==> config.mk <==
export PLATFORM = asap7
export DESIGN_NAME = key_conditioner
export DESIGN_NICKNAME = d
export VERILOG_FILES = /design/src/rtl/board_pkg.sv /design/src/rtl/key_pkg.sv /design/src/rtl/key_debounce.sv /design/src/rtl/strobe_gen.sv /design/src/rtl/key_conditioner.sv
export SDC_FILE = /design/constraint.sdc
export NUM_CORES = 1
export LEC_CHECK = 0
export ABC_AREA = 1
export BUFFER_PORTS_ARGS = -buffer_cell BUFx2_ASAP7_75t_R
export CAP_MARGIN = 20
export CELL_PAD_IN_SITES_DETAIL_PLACEMENT = 0
export CELL_PAD_IN_SITES_GLOBAL_PLACEMENT = 2
export CORE_MARGIN = 0.5
export CORE_UTILIZATION = 37
export CORNER = BC
export CTS_CLUSTER_DIAMETER = 20
export CTS_CLUSTER_SIZE = 14
export DETAILED_ROUTE_END_ITERATION = 8
export PLACE_DENSITY = 0.87
export SYNTH_ARGS = -nofsm -noshare
export SYNTH_HDL_FRONTEND = slang
export SYNTH_SLANG_ARGS = --single-unit
==> constraint.sdc <==
# times in ps, capacitances in fF
create_clock -name clk_i -period 220 [get_ports clk_i]
set_clock_uncertainty 20 [all_clocks]
set_input_delay 11 -clock clk_i [delete_from_list [all_inputs] [get_ports clk_i]]
set_output_delay 11 -clock clk_i [all_outputs]
set_load 2 [all_outputs]
==> src/rtl/board_pkg.sv <==
// Board-level constants shared by every block on this card.
// Pure constants: no logic, no latency.
package board_pkg;
    localparam int KEYS_W        = 4;
    localparam int BOARD_CLK_MHZ = 50;
endpackage : board_pkg

==> src/rtl/key_pkg.sv <==
// Shared types and defaults for the push-button conditioner and its per-key slice.
// Pure declarations: no logic, no latency.
package key_pkg;
    typedef enum logic [1:0] {
        KS_RELEASED    = 2'd0,
        KS_HELD_DELAY  = 2'd1,
        KS_HELD_REPEAT = 2'd2
    } key_state_t;

    localparam int DEF_TICK_HZ             = 1000;
    localparam int DEF_DEBOUNCE_TICKS      = 10;
    localparam int DEF_REPEAT_DELAY_TICKS  = 400;
    localparam int DEF_REPEAT_PERIOD_TICKS = 100;

    // Bits needed to hold the values 0..n; never less than one bit.
    function automatic int cnt_width(input int n);
        return (n < 1) ? 1 : $clog2(n + 1);
    endfunction

    function automatic int max_int(input int a, input int b);
        return (a > b) ? a : b;
    endfunction
endpackage : key_pkg

==> src/rtl/key_debounce.sv <==
// One push-button: 2-flop sync, tick-based debounce, press/release pulses, auto-repeat FSM.
// Level follows input 2 cycles + DEBOUNCE_TICKS ticks + 1 later; pulses are one cycle, no backpressure.
module key_debounce
    import key_pkg::*;
#(
    parameter bit ACTIVE_LOW          = 1'b1,
    parameter int DEBOUNCE_TICKS      = DEF_DEBOUNCE_TICKS,
    parameter int REPEAT_DELAY_TICKS  = DEF_REPEAT_DELAY_TICKS,
    parameter int REPEAT_PERIOD_TICKS = DEF_REPEAT_PERIOD_TICKS
) (
    input  logic i_clk,
    input  logic i_rst,
    input  logic i_tick,
    input  logic i_key_raw,
    output logic o_level,
    output logic o_press,
    output logic o_release,
    output logic o_repeat
);
    localparam int DB_W = cnt_width(DEBOUNCE_TICKS);
    localparam int RP_W = cnt_width(max_int(REPEAT_DELAY_TICKS, REPEAT_PERIOD_TICKS));

    localparam logic                RAW_IDLE    = ACTIVE_LOW ? 1'b1 : 1'b0;
    localparam logic [DB_W-1:0]     DB_LAST     = DB_W'(DEBOUNCE_TICKS - 1);
    localparam logic [DB_W-1:0]     DB_SAT      = '1;
    localparam logic [RP_W-1:0]     DELAY_LAST  = RP_W'(REPEAT_DELAY_TICKS - 1);
    localparam logic [RP_W-1:0]     PERIOD_LAST = RP_W'(REPEAT_PERIOD_TICKS - 1);
    localparam logic [RP_W-1:0]     RP_SAT      = '1;

    logic             r_sync1;
    logic             r_sync2;
    logic [DB_W-1:0]  r_db_cnt;
    logic             r_level;
    logic             r_press;
    logic             r_release;
    logic             r_repeat;
    key_state_t       r_state;
    logic [RP_W-1:0]  r_rp_cnt;

    logic             w_s;
    logic             w_differs;
    logic             w_accept;
    logic             w_acc_press;
    logic             w_acc_release;
    logic [RP_W-1:0]  w_rp_last;

    // Sync flops rest at the idle raw level so the key reads released out of reset.
    always_ff @(posedge i_clk) begin
        if (i_rst) begin
            r_sync1 <= RAW_IDLE;
            r_sync2 <= RAW_IDLE;
        end else begin
            r_sync1 <= i_key_raw;
            r_sync2 <= r_sync1;
        end
    end

    assign w_s           = r_sync2 ^ ACTIVE_LOW;
    assign w_differs     = (w_s != r_level);
    assign w_accept      = w_differs && i_tick && (r_db_cnt == DB_LAST);
    assign w_acc_press   = w_accept && !r_level;
    assign w_acc_release = w_accept && r_level;

    always_ff @(posedge i_clk) begin
        if (i_rst) begin
            r_db_cnt  <= '0;
            r_level   <= 1'b0;
            r_press   <= 1'b0;
            r_release <= 1'b0;
        end else begin
            r_press   <= w_acc_press;
            r_release <= w_acc_release;
            if (w_accept) begin
                r_level <= ~r_level;
            end
            if (!w_differs || w_accept) begin
                r_db_cnt <= '0;
            end else if (i_tick && (r_db_cnt != DB_SAT)) begin
                r_db_cnt <= r_db_cnt + 1'b1;
            end
        end
    end

    assign w_rp_last = (r_state == KS_HELD_DELAY) ? DELAY_LAST : PERIOD_LAST;

    // Release always wins: a repeat due on the same tick as the release is dropped.
    always_ff @(posedge i_clk) begin
        if (i_rst) begin
            r_state  <= KS_RELEASED;
            r_rp_cnt <= '0;
            r_repeat <= 1'b0;
        end else begin
            r_repeat <= 1'b0;
            if (w_acc_release) begin
                r_state  <= KS_RELEASED;
                r_rp_cnt <= '0;
            end else begin
                unique case (r_state)
                    KS_RELEASED: begin
                        if (w_acc_press) begin
                            r_state  <= KS_HELD_DELAY;
                            r_rp_cnt <= '0;
                        end
                    end
                    KS_HELD_DELAY, KS_HELD_REPEAT: begin
                        if (i_tick) begin
                            if (r_rp_cnt == w_rp_last) begin
                                r_repeat <= 1'b1;
                                r_state  <= KS_HELD_REPEAT;
                                r_rp_cnt <= '0;
                            end else if (r_rp_cnt != RP_SAT) begin
                                r_rp_cnt <= r_rp_cnt + 1'b1;
                            end
                        end
                    end
                    default: begin
                        r_state  <= KS_RELEASED;
                        r_rp_cnt <= '0;
                    end
                endcase
            end
        end
    end

    assign o_level   = r_level;
    assign o_press   = r_press;
    assign o_release = r_release;
    assign o_repeat  = r_repeat;
endmodule : key_debounce

==> src/rtl/strobe_gen.sv <==
// Divides the system clock down to a one-cycle strobe at STROBE_FREQ_HZ.
// First strobe appears DIV cycles after reset; free-running, no backpressure.
module strobe_gen #(
    parameter int CLK_FREQ_HZ    = 50_000_000,
    parameter int STROBE_FREQ_HZ = 1000
) (
    input  logic i_clk,
    input  logic i_rst,
    output logic o_strobe
);
    localparam int DIV_RAW = CLK_FREQ_HZ / STROBE_FREQ_HZ;
    localparam int DIV     = (DIV_RAW < 1) ? 1 : DIV_RAW;
    localparam int CNT_W   = (DIV > 1) ? $clog2(DIV) : 1;
    localparam logic [CNT_W-1:0] CNT_LAST = CNT_W'(DIV - 1);

    logic [CNT_W-1:0] r_cnt;
    logic             r_strobe;

    // Strobe is registered so every consumer sees a clean single-cycle pulse.
    always_ff @(posedge i_clk) begin
        if (i_rst) begin
            r_cnt    <= '0;
            r_strobe <= 1'b0;
        end else begin
            r_strobe <= (r_cnt == CNT_LAST);
            if (r_cnt == CNT_LAST) begin
                r_cnt <= '0;
            end else begin
                r_cnt <= r_cnt + 1'b1;
            end
        end
    end

    assign o_strobe = r_strobe;
endmodule : strobe_gen

==> src/rtl/key_conditioner.sv <==
// Conditions KEYS_W raw push-buttons into debounced levels, press/release pulses and auto-repeat.
// Level lags the pin by 2 cycles + DEBOUNCE_TICKS ticks + 1; outputs are free-running, no backpressure.
module key_conditioner
    import key_pkg::*;
#(
    parameter int KEYS_W              = board_pkg::KEYS_W,
    parameter int BOARD_CLK_MHZ       = board_pkg::BOARD_CLK_MHZ,
    parameter int TICK_HZ             = DEF_TICK_HZ,
    parameter bit ACTIVE_LOW          = 1'b1,
    parameter int DEBOUNCE_TICKS      = DEF_DEBOUNCE_TICKS,
    parameter int REPEAT_DELAY_TICKS  = DEF_REPEAT_DELAY_TICKS,
    parameter int REPEAT_PERIOD_TICKS = DEF_REPEAT_PERIOD_TICKS
) (
    input  logic              clk_i,
    input  logic              rst_i,
    input  logic [KEYS_W-1:0] keys_raw_i,
    output logic [KEYS_W-1:0] keys_o,
    output logic [KEYS_W-1:0] press_o,
    output logic [KEYS_W-1:0] release_o,
    output logic [KEYS_W-1:0] repeat_o
);
    logic w_tick;

    strobe_gen #(
        .CLK_FREQ_HZ    (BOARD_CLK_MHZ * 1_000_000),
        .STROBE_FREQ_HZ (TICK_HZ)
    ) u_tick (
        .i_clk    (clk_i),
        .i_rst    (rst_i),
        .o_strobe (w_tick)
    );

    // One shared tick keeps all keys phase-aligned; each key is otherwise independent.
    for (genvar k = 0; k < KEYS_W; k++) begin : g_key
        key_debounce #(
            .ACTIVE_LOW          (ACTIVE_LOW),
            .DEBOUNCE_TICKS      (DEBOUNCE_TICKS),
            .REPEAT_DELAY_TICKS  (REPEAT_DELAY_TICKS),
            .REPEAT_PERIOD_TICKS (REPEAT_PERIOD_TICKS)
        ) u_key (
            .i_clk     (clk_i),
            .i_rst     (rst_i),
            .i_tick    (w_tick),
            .i_key_raw (keys_raw_i[k]),
            .o_level   (keys_o[k]),
            .o_press   (press_o[k]),
            .o_release (release_o[k]),
            .o_repeat  (repeat_o[k])
        );
    end
endmodule : key_conditioner

# Word-level counts from Yosys, hierarchy flattened
# Index checks and enable logic that the tools add are counted.
# classes
n_addsub,9
eq_ne,45
mux,44
bitwise_logic,13
reduce_logical,61
# op_table
cell,n
9-bit two-way mux,20
9-bit case mux with 2 select lines,4
9-bit by 1-bit adder with 9-bit output (second input constant),4
9-bit == test,4
9-bit inequality test (second input constant),4
2-bit OR reduction,13
2-bit two-way mux,12
3-bit AND reduction,8
1-bit logical AND,20
16-bit by 1-bit adder with 16-bit output (second input constant),1
4-bit by 1-bit adder with 4-bit output (second input constant),4
16-bit == test (second input constant),1
4-bit == test (second input constant),4
2-bit by 1-bit inequality test with 1-bit output (second input constant),8
4-bit inequality test (second input constant),4
2-bit case mux with 2 select lines,4
4-bit OR reduction,4
1-bit inverter,13
3-bit by 1-bit inequality test with 1-bit output (second input constant),4
2-bit by 1-bit == test with 1-bit output (second input constant),4
2-bit == test (second input constant),4
1-bit logical NOT,8
2-bit logical NOT,4
2-bit inequality test (second input constant),4
3 further kinds,12
# word_totals
regBits,101
inputBits,6
out_inout_bits,16
wordCells,210

# Longest topological paths before layout
# Gate-level depths: netlist of run 1.
# depth
word_depth,7
mapped_depth,10
ltp_nobuf,9

# Hierarchy
# From an unflattened synthesis of run 1, not the netlist that was laid out.
# hier_totals
cells_unflattened,750
hier_area_um2,92.248
# modules_own_cells
mod,instances,cells_per_inst,area_each_um2,seq_area_each_um2
key_debounce,4,155,19.041,6.124
strobe_gen,1,130,16.082,4.957

# Least setup slack after synthesis of run 1
# Ideal clock, no wire load.
# synth_timing
path_type,register to register
start,register g_key[1].u_key.r_rp_cnt[3]
end,register g_key[1].u_key.r_rp_cnt[0]
setup_time_ps,15.2
arrival_time_ps,176.7
required_time_ps,184.8
path_slack_ps,8.1
stages_incl_launch_ff,10
n_path_buf,2
synth_period_minus_slack_ps,211.9
path_cell_list,DFFHQNx1 -> NOR2x2 -> AND3x1 -> BUFx6f -> INVx2 -> NOR2x2 -> NOR2x2 -> BUFx12f -> AO21x1 -> NOR2x2
# synth_between
elab_chain_len,4
word_cells_on_any_way,7
cone_classes,eq/ne: 3; mux: 3; reduce/logical: 1
# synth_lines
element,line,text
start: declaration,key_debounce.sv:38,logic [RP_W-1:0] r_rp_cnt;
start signal: assignment,key_debounce.sv:112,r_rp_cnt <= r_rp_cnt + 1'b1;
9-bit == test,key_debounce.sv:107,if (r_rp_cnt == w_rp_last) begin
9-bit two-way mux,key_debounce.sv:107,
9-bit two-way mux,key_debounce.sv:106,if (i_tick) begin
9-bit case mux with 2 select lines,key_debounce.sv:98,unique case (r_state)
# Parallel ways exist; a longest one is shown, timed or not. The select of a mux whose other input is x is not followed.
# A chain may end at the register's enable or synchronous reset.

# Final worst setup path of run 1
# layout_timing
start,"register u_tick.r_strobe, in the netlist u_tick.o_strobe"
end,register g_key[0].u_key.r_state[0]
# layout_between
elab_chain_len,5
word_cells_on_any_way,8
cone_classes,eq/ne: 2; reduce/logical: 6
# layout_lines
element,line,text
start: declaration,strobe_gen.sv:17,logic r_strobe;
start signal: assignment,strobe_gen.sv:25,r_strobe <= (r_cnt == CNT_LAST);
1-bit logical AND (2 in a row),key_debounce.sv:60,assign w_accept = w_differs && i_tick && (r_db_cnt == DB_LAST);
1-bit logical AND,key_debounce.sv:61,assign w_acc_press = w_accept && !r_level;
2-bit by 1-bit inequality test with 1-bit output (no line),-,
3-bit AND reduction (no line),-,
end signal: assignment,key_debounce.sv:89,r_state <= KS_RELEASED;
end signal: assignment,key_debounce.sv:95,r_state <= KS_RELEASED;
end signal: assignment,key_debounce.sv:101,r_state <= KS_HELD_DELAY;
end: declaration,key_debounce.sv:37,key_state_t r_state;
# Parallel ways exist; a longest one is shown, timed or not.

==> out/metrics.cfg, run 1 <==
[outcome]
status = complete, no violations

[clock_network]
cts_buffer_depth = 2
clock_sinks = 101
cts_buffers = 9
cts_setup_buffers = 0
cts_tree = done
clk_pin_slew_ps = 22
clk_latency_ps = 51
hold_buffers = 23
cts_resized = 0
htreeDepth = 3
cts_root_buf = BUFx4

[floorplanning]
initial_utilization_pct = 37.5
die_h_um = 16.5
num_io_pins = 22
core_area_um2 = 238
rows = 57
die-width_um = 16.5
die_area_um2 = 273

[final_layout]
n_fill_cell = 1224
design_area_um2 = 100
antennaDiodeCount = 0
layout.area.seq_um2 = 29.5
drive_above_1_share_pct = 27.6
final-instance-count-excl-fill = 936
final_nets = 823
synthToLayoutAreaGrowth_pct = 12.5
multi_input_area_um2 = 51.7
finalCoreUtilization_pct = 42.2

[timing]
fin_hold_ws_ps = 1.91
fin_crit_sh_pct = 95.9
hold_violations = 0
setup_viol = 0
setup_ws_ps = 9.07
relSlewSlack_pct = 73.7
maxSlewViolCount = 0
rsz0062_at_grt = no
tightest_slew_ps = 84.2
fmax_mhz = 4740
min_period_ps = 211
tns_ps = 0

[global_route]
grt_use_m3_pct = 12.9
gr-total-overflow = 0
grt_pass1_wl_mm = 2.33
grt_util_m4_pct = 1.14
grt_pass1_vias = 5370
grt_util_all_layers_pct = 6.51
grt-busiest-layer = M2
grt_max_degree = 17
use_m2_pct = 15.9

[power]
power_density_mw_per_mm2 = 13500
p_leak_nw = 64.3
max-vdd-ir-drop_mv = 5.21
power_mw = 1.35

[yosys]
async_flop_share_pct = 0
synth_cells = 737
synth_nets = 743
synth_cell_types = 35
avgSynthCellArea_um2 = 0.121
synth_flop_cell = DFFHQNx1
yosysSeqAreaShare_pct = 33.1
ys_ff_latch = 101
syn-cell-area_um2 = 89.1
yosysWarnings = 1

[place]
dp_slack_ps = 6.34
dpl_cell_area_um2 = 96.0
placed_cells = 897
hpwl_mm = 1.06
gp_congestion = 0.537
numPortBuffers = 21

[route]
drt_wl_total_mm = 1.34
drt-m2-wl_um = 622
drc = 0
routed-wl-m3_um = 650
wl_m4_um = 40
vias_per_cell = 5.86
drt_pre_antenna_iters = 4
vias = 5481
wl_per_cell_um = 1.43
drtAntennaViolNets = 0
drtIter0Drc = 83

[setup_path]
worstSetupEndpointType = flop
r2r_cells = 8
worstSetupPathType = reg2reg
start_kind = flop
arrival_ps = 231
required_ps = 240
path_max_fanout = 11
reg2reg_from = u_tick.o_strobe
worstReg2RegEnd = g_key[0].u_key.r_state[0]
r2r_setup_slack_ps = 9

[hold_path]
min_from = keys_raw_i[0]
hold_depth = 6
holdCritPathClass = in2reg
worst_hold_path.endpoint = g_key[0].u_key.r_sync1

[job]
maxCapViolCount = 0

==> layer usage <==
metal	vias to the layer above	part of all wire, %
M5	0	1.8
M1	2470	-
M2	2901	47
M4	24	3.0
M3	86	49
M6	0	0
M7	-	0
==> flip-flops by register name, summed over array words and instances (netlist names) <==
register	cells
g_key.u_key.r_db_cnt	16
u_tick.r_cnt	16
g_key.u_key.r_rp_cnt	36
g_key.u_key.o_press	4
g_key.u_key.r_sync1	4
g_key.u_key.o_release	4
g_key.u_key.r_sync2	4
u_tick.o_strobe	1
g_key.u_key.r_state	8
g_key.u_key.o_level	4
g_key.u_key.o_repeat	4
==> area by class of cell <==
cell class,instances,area share (%)
clock buffer,14,2.37
clock inverter,2,0.175
inverter,117,5.27
multi-input combinational,491,51.6
sequential,101,29.4
tap,114,3.32
timing repair buffer,97,7.83
==> where the power goes <==
group | switching [mW] | internal [mW] | total, mW | leakage [nW]
registers | 0.00538 | 0.694 | 0.700 | 16.4
clock network | 0.244 | 0.297 | 0.541 | 2.27
logic | 0.0688 | 0.0399 | 0.109 | 45.7
total | 0.318 | 1.03 | 1.35 | 64.3
==> worst max-delay path by stage <==
stage,to,start,cells after the start
3_5_place_dp,g_key[0].u_key.r_rp_cnt[2],u_tick.o_strobe,8
2_1_floorplan,g_key[1].u_key.r_rp_cnt[0],g_key[1].u_key.r_rp_cnt[3],9
3_3_place_gp,g_key[0].u_key.r_rp_cnt[5],u_tick.o_strobe,8
5_1_grt,g_key[0].u_key.r_rp_cnt[7],u_tick.o_strobe,8
4_1_cts,g_key[2].u_key.r_rp_cnt[5],u_tick.o_strobe,8
6_report,g_key[0].u_key.r_state[0],u_tick.o_strobe,8
==> critical path: stages (launching register included) <==
cell and delay [ps]:
DFFHQNx1 44, INVx2 15, BUFx3 23, AND3x1 17, NAND3x1 14, AOI21x1 24, NAND2x1 23, NAND2x1 10
AOI21x1 9
==> cell families after synthesis <==
logic type / share of synthesized area, %
DFF: 33.1
xor gates and xnor gates: 3.78
buffers and inverters: 8.82
AOI/OAI and AO/OA: 17.6
and+or+nand+nor: 36.8
==> Yosys cell counts, types with 15 or more instances <==
master / n / area (µm²)
XOR2x2: 15 / 2.41
OAI21x1: 22 / 2.57
BUFx2: 21 / 1.53
OA21x2: 19 / 1.94
DFFHQNx1: 101 / 29.5
AND3x1: 32 / 2.80
AO21x1: 39 / 3.41
NOR3x1: 18 / 2.89
NOR2x2: 16 / 2.33
AND2x2: 31 / 2.71
NOR2x1: 90 / 7.87
NAND2x1: 101 / 8.84
AOI21x1: 55 / 6.42
NAND3x1: 15 / 2.41
INVx1: 108 / 4.72
==> layout by cell type, fill, tap and decap left out, drive strengths merged <==
cell type / netlist / layout
DFFHQN: 101 / 101
INV: 117 / 119
AND4: 6 / 6
OAI21: 22 / 22
OA211: 3 / 3
AOI21: 55 / 55
OR4: 1 / 1
AOI211: 1 / 1
OR3: 1 / 1
AOI221: 2 / 2
XOR2: 15 / 15
AND2: 33 / 33
AO31: 1 / 1
AO21: 39 / 39
XNOR2: 6 / 6
AND5: 2 / 2
AND3: 34 / 34
OR2: 6 / 6
NOR3: 18 / 18
NOR2: 106 / 106
NAND2: 105 / 105
NAND3: 15 / 15
AO22: 1 / 1
BUF: 28 / 111
OA21: 19 / 19
(Power assumes the default switching activity.)
==> inputs of run 2 (changes only) <==
--- a/config.mk
+++ b/config.mk
@@ -7,7 +7,6 @@
 export LEC_CHECK = 0
 export ABC_AREA = 1
 export BUFFER_PORTS_ARGS = -buffer_cell BUFx2_ASAP7_75t_R
-export CAP_MARGIN = 20
 export CELL_PAD_IN_SITES_DETAIL_PLACEMENT = 0
 export CELL_PAD_IN_SITES_GLOBAL_PLACEMENT = 2
 export CORE_MARGIN = 0.5
@@ -16,7 +15,7 @@
 export CTS_CLUSTER_DIAMETER = 20
 export CTS_CLUSTER_SIZE = 14
 export DETAILED_ROUTE_END_ITERATION = 8
-export PLACE_DENSITY = 0.87
+export PLACE_DENSITY = 0.89
 export SYNTH_ARGS = -nofsm -noshare
 export SYNTH_HDL_FRONTEND = slang
 export SYNTH_SLANG_ARGS = --single-unit
==> run 2 against run 1 <==
  * Global-route usage up 0.14 points
  * Cell area down 0.61%
  * Register-to-register slack about the same
  * Sequential cell count unchanged
  * Clock power down 29%
  * Sequential share of layout area up 0.18 points
  * Die area unchanged
  * Non-clock buffer count up 2
==> out/metrics.cfg, run 2 (synthesis results as in run 1) <==
[outcome]
status = complete, no violations

[final_layout]
top_regs = g_key.u_key.r_rp_cnt (36), g_key.u_key.r_db_cnt (16), u_tick.r_cnt (16)
mostFrequentLayoutCells = INVx1 (108), NAND2x1 (101), DFFHQNx1 (101)
regMostFlops = g_key.u_key.r_rp_cnt
layout_commonest_cell = INVx1
antennaDiodeCount = 0  ; unchanged
final_nets = 825  ; +0.24%
n_fill_cell = 1253  ; +2.4%
synthToLayoutAreaGrowth_pct = 11.8
drive_above_1_share_pct = 27.8  ; +0.18 points
final-instance-count-excl-fill = 938  ; +0.21%
largest_reg_flops = 36  ; unchanged
finalCoreUtilization_pct = 41.9  ; -0.26 points

[place]
placed_cells = 897  ; unchanged
numPortBuffers = 21  ; unchanged
gp_congestion = 0.525  ; -2.3%
hpwl_mm = 1.08  ; +1.3%

[global_route]
grt_util_all_layers_pct = 6.65  ; +0.14 points
grt_pass1_wl_mm = 2.37  ; +1.8%
grt_max_degree = 15  ; -2
gr-total-overflow = 0  ; unchanged
grt_pass1_vias = 5377  ; +0.13%

[hold_path]
holdCritPathClass = in2reg
hold_depth = 6  ; unchanged

[route]
wl_m4_um = 65  ; +63%
drtIter0Drc = 86  ; +3.6%
drt_wl_total_mm = 1.39  ; +3.8%
vias_per_cell = 6.00  ; +2.4%
wl_per_cell_um = 1.48  ; +3.6%
vias = 5625  ; +2.6%
routed-wl-m3_um = 666  ; +2.5%
drc = 0  ; unchanged
drt-m2-wl_um = 641  ; +3.1%
drt_pre_antenna_iters = 4  ; unchanged
drtAntennaViolNets = 0  ; unchanged

[power]
p_int_mw = 0.896  ; -13%
power_frac_seq_pct = 58.5  ; +6.6 points
p_leak_nw = 63.6  ; -1.2%
p_comb_share_pct = 9.5  ; +1.4 points
max-vdd-ir-drop_mv = 4.49  ; -14%
power.switching_mw = 0.300  ; -5.6%
switching_share_pct = 25.1  ; +1.5 points
power_density_mw_per_mm2 = 12000  ; -11%
p_clk_share_pct = 32.1  ; -8.0 points

[setup_path]
required_ps = 240  ; about the same
r2r_cells = 8  ; unchanged
r2r_setup_slack_ps = 9  ; about the same
worstSetupPathType = reg2reg
max_stage_delay_ps = 43  ; about the same
path_max_fanout = 9  ; -2
crit_chain = INVx2, NAND2x1, NOR2x2, NAND2x1, AOI21x1, BUFx3, AOI21x1, NOR3x1
arrival_ps = 230  ; about the same
cp_slowest_cell = DFFHQNx1
crit_family = simple AND/OR/NAND/NOR gates
worstSetupEndpointType = flop
path_depth = 8  ; unchanged
cp.buffers_inverters = 2  ; unchanged
start_kind = flop

[timing]
tightest_slew_ps = 84.0  ; -0.193 ps
hold_violations = 0  ; unchanged
fmax_mhz = 4740  ; about the same
relSlewSlack_pct = 73.7  ; about the same
maxSlewViolCount = 0  ; unchanged
tns_ps = 0  ; unchanged
setup_viol = 0  ; unchanged
fin_crit_sh_pct = 95.8  ; about the same
min_period_ps = 211  ; -0.0660 ps
rsz0062_at_grt = no

[clock_network]
clock_sinks = 101  ; unchanged
clk_pin_slew_ps = 21  ; about the same
htreeDepth = 3  ; unchanged
clk_latency_ps = 50  ; about the same
cts_buffers = 9  ; unchanged
cts_root_buf = BUFx4
cts_buffer_depth = 2  ; unchanged
cts_tree = done

[job]
maxCapViolCount = 0  ; unchanged

[floorplanning]
rows = 57  ; unchanged
die-width_um = 16.5  ; unchanged
initial_utilization_pct = 37.5  ; unchanged
die_area_um2 = 273  ; unchanged
num_io_pins = 22  ; unchanged
die_h_um = 16.5  ; unchanged
core_area_um2 = 238  ; unchanged

-- run 2: changes by cell type in the layout (fill, tap and decap cells not counted) --
cell    change
INVx3       -1
BUFx3       -2
BUFx6f      +3
BUFx4f      +4
BUFx2       +2
INVx5       -1
BUFx24      -3
-- run 2: area by class of cell --
cell class / count / area, µm² / area share [%]
clock buffers: 16 / 1.60 / 1.61
inverters: 117 / 5.28 / 5.30
multi-input cells: 491 / 51.7 / 52.0
flip-flops and latches: 101 / 29.5 / 29.6
well taps: 114 / 3.32 / 3.34
repair buffers: 99 / 8.18 / 8.21
-- run 2: layer usage --
layer	up-vias	part of all wire (%)	track usage, %
M7	-	0	0
M6	0	0	0
M5	0	1.1	1.09
M4	20	4.7	1.92
M3	116	48	13.1
M2	3015	46	16.3
M1	2474	-	-
-- run 2: repair_timing --
item / in CTS / in global routing
setup endpoints to repair: 0 / 1
endpoints found under the hold margin: 35 / 1
hold buffers: 23 / 1
gates resized for setup: 0 / 2
setup buffers: 0 / 1
-- run 2: through the flow --
| step | power (mW) | hold slack, ps | setup WS [ps] | cell area, µm² |
|---|---|---|---|---|
| 2_1_floorplan | 0.809 | -4.45 | 8.06 | 89.1 |
| 3_3_place_gp | 0.833 | 7.14 | 7.77 | 96.1 |
| 3_5_place_dp | 0.833 | 7.23 | 5.04 | 96.1 |
| 4_1_cts | 1.21 | 0.228 | 8.98 | 99.4 |
| 5_1_grt | 1.23 | 10.5 | 0.626 | 99.6 |
| 6_report | 1.20 | 9.84 | 9.14 | 99.6 |
-- run 2: worst reg2reg max path, stage by stage (launching register included) --
cell and delay, ps:
DFFHQNx1 43, INVx2 17, NAND2x1 16, NOR2x2 15, NAND2x1 13, AOI21x1 32
BUFx3 26, AOI21x1 9, NOR3x1 10
-- run 2: power by group through the flow --
stage | combinational [mW] | clock (mW) | sequential (mW)
after floorplan | 0.0799 | 0 | 0.729
after global placement | 0.105 | 0 | 0.728
after detailed placement | 0.105 | 0 | 0.728
after CTS | 0.114 | 0.395 | 0.700
after global routing | 0.119 | 0.413 | 0.700
final | 0.113 | 0.384 | 0.700
-- run 2: final timing paths --
check                          from                    endpoint
min reg2reg  g_key[0].u_key.r_sync1      g_key[0].u_key.r_sync2
max reg2reg         u_tick.o_strobe  g_key[2].u_key.r_rp_cnt[5]
min                           rst_i      g_key[0].u_key.o_press
max                 u_tick.o_strobe  g_key[2].u_key.r_rp_cnt[5]
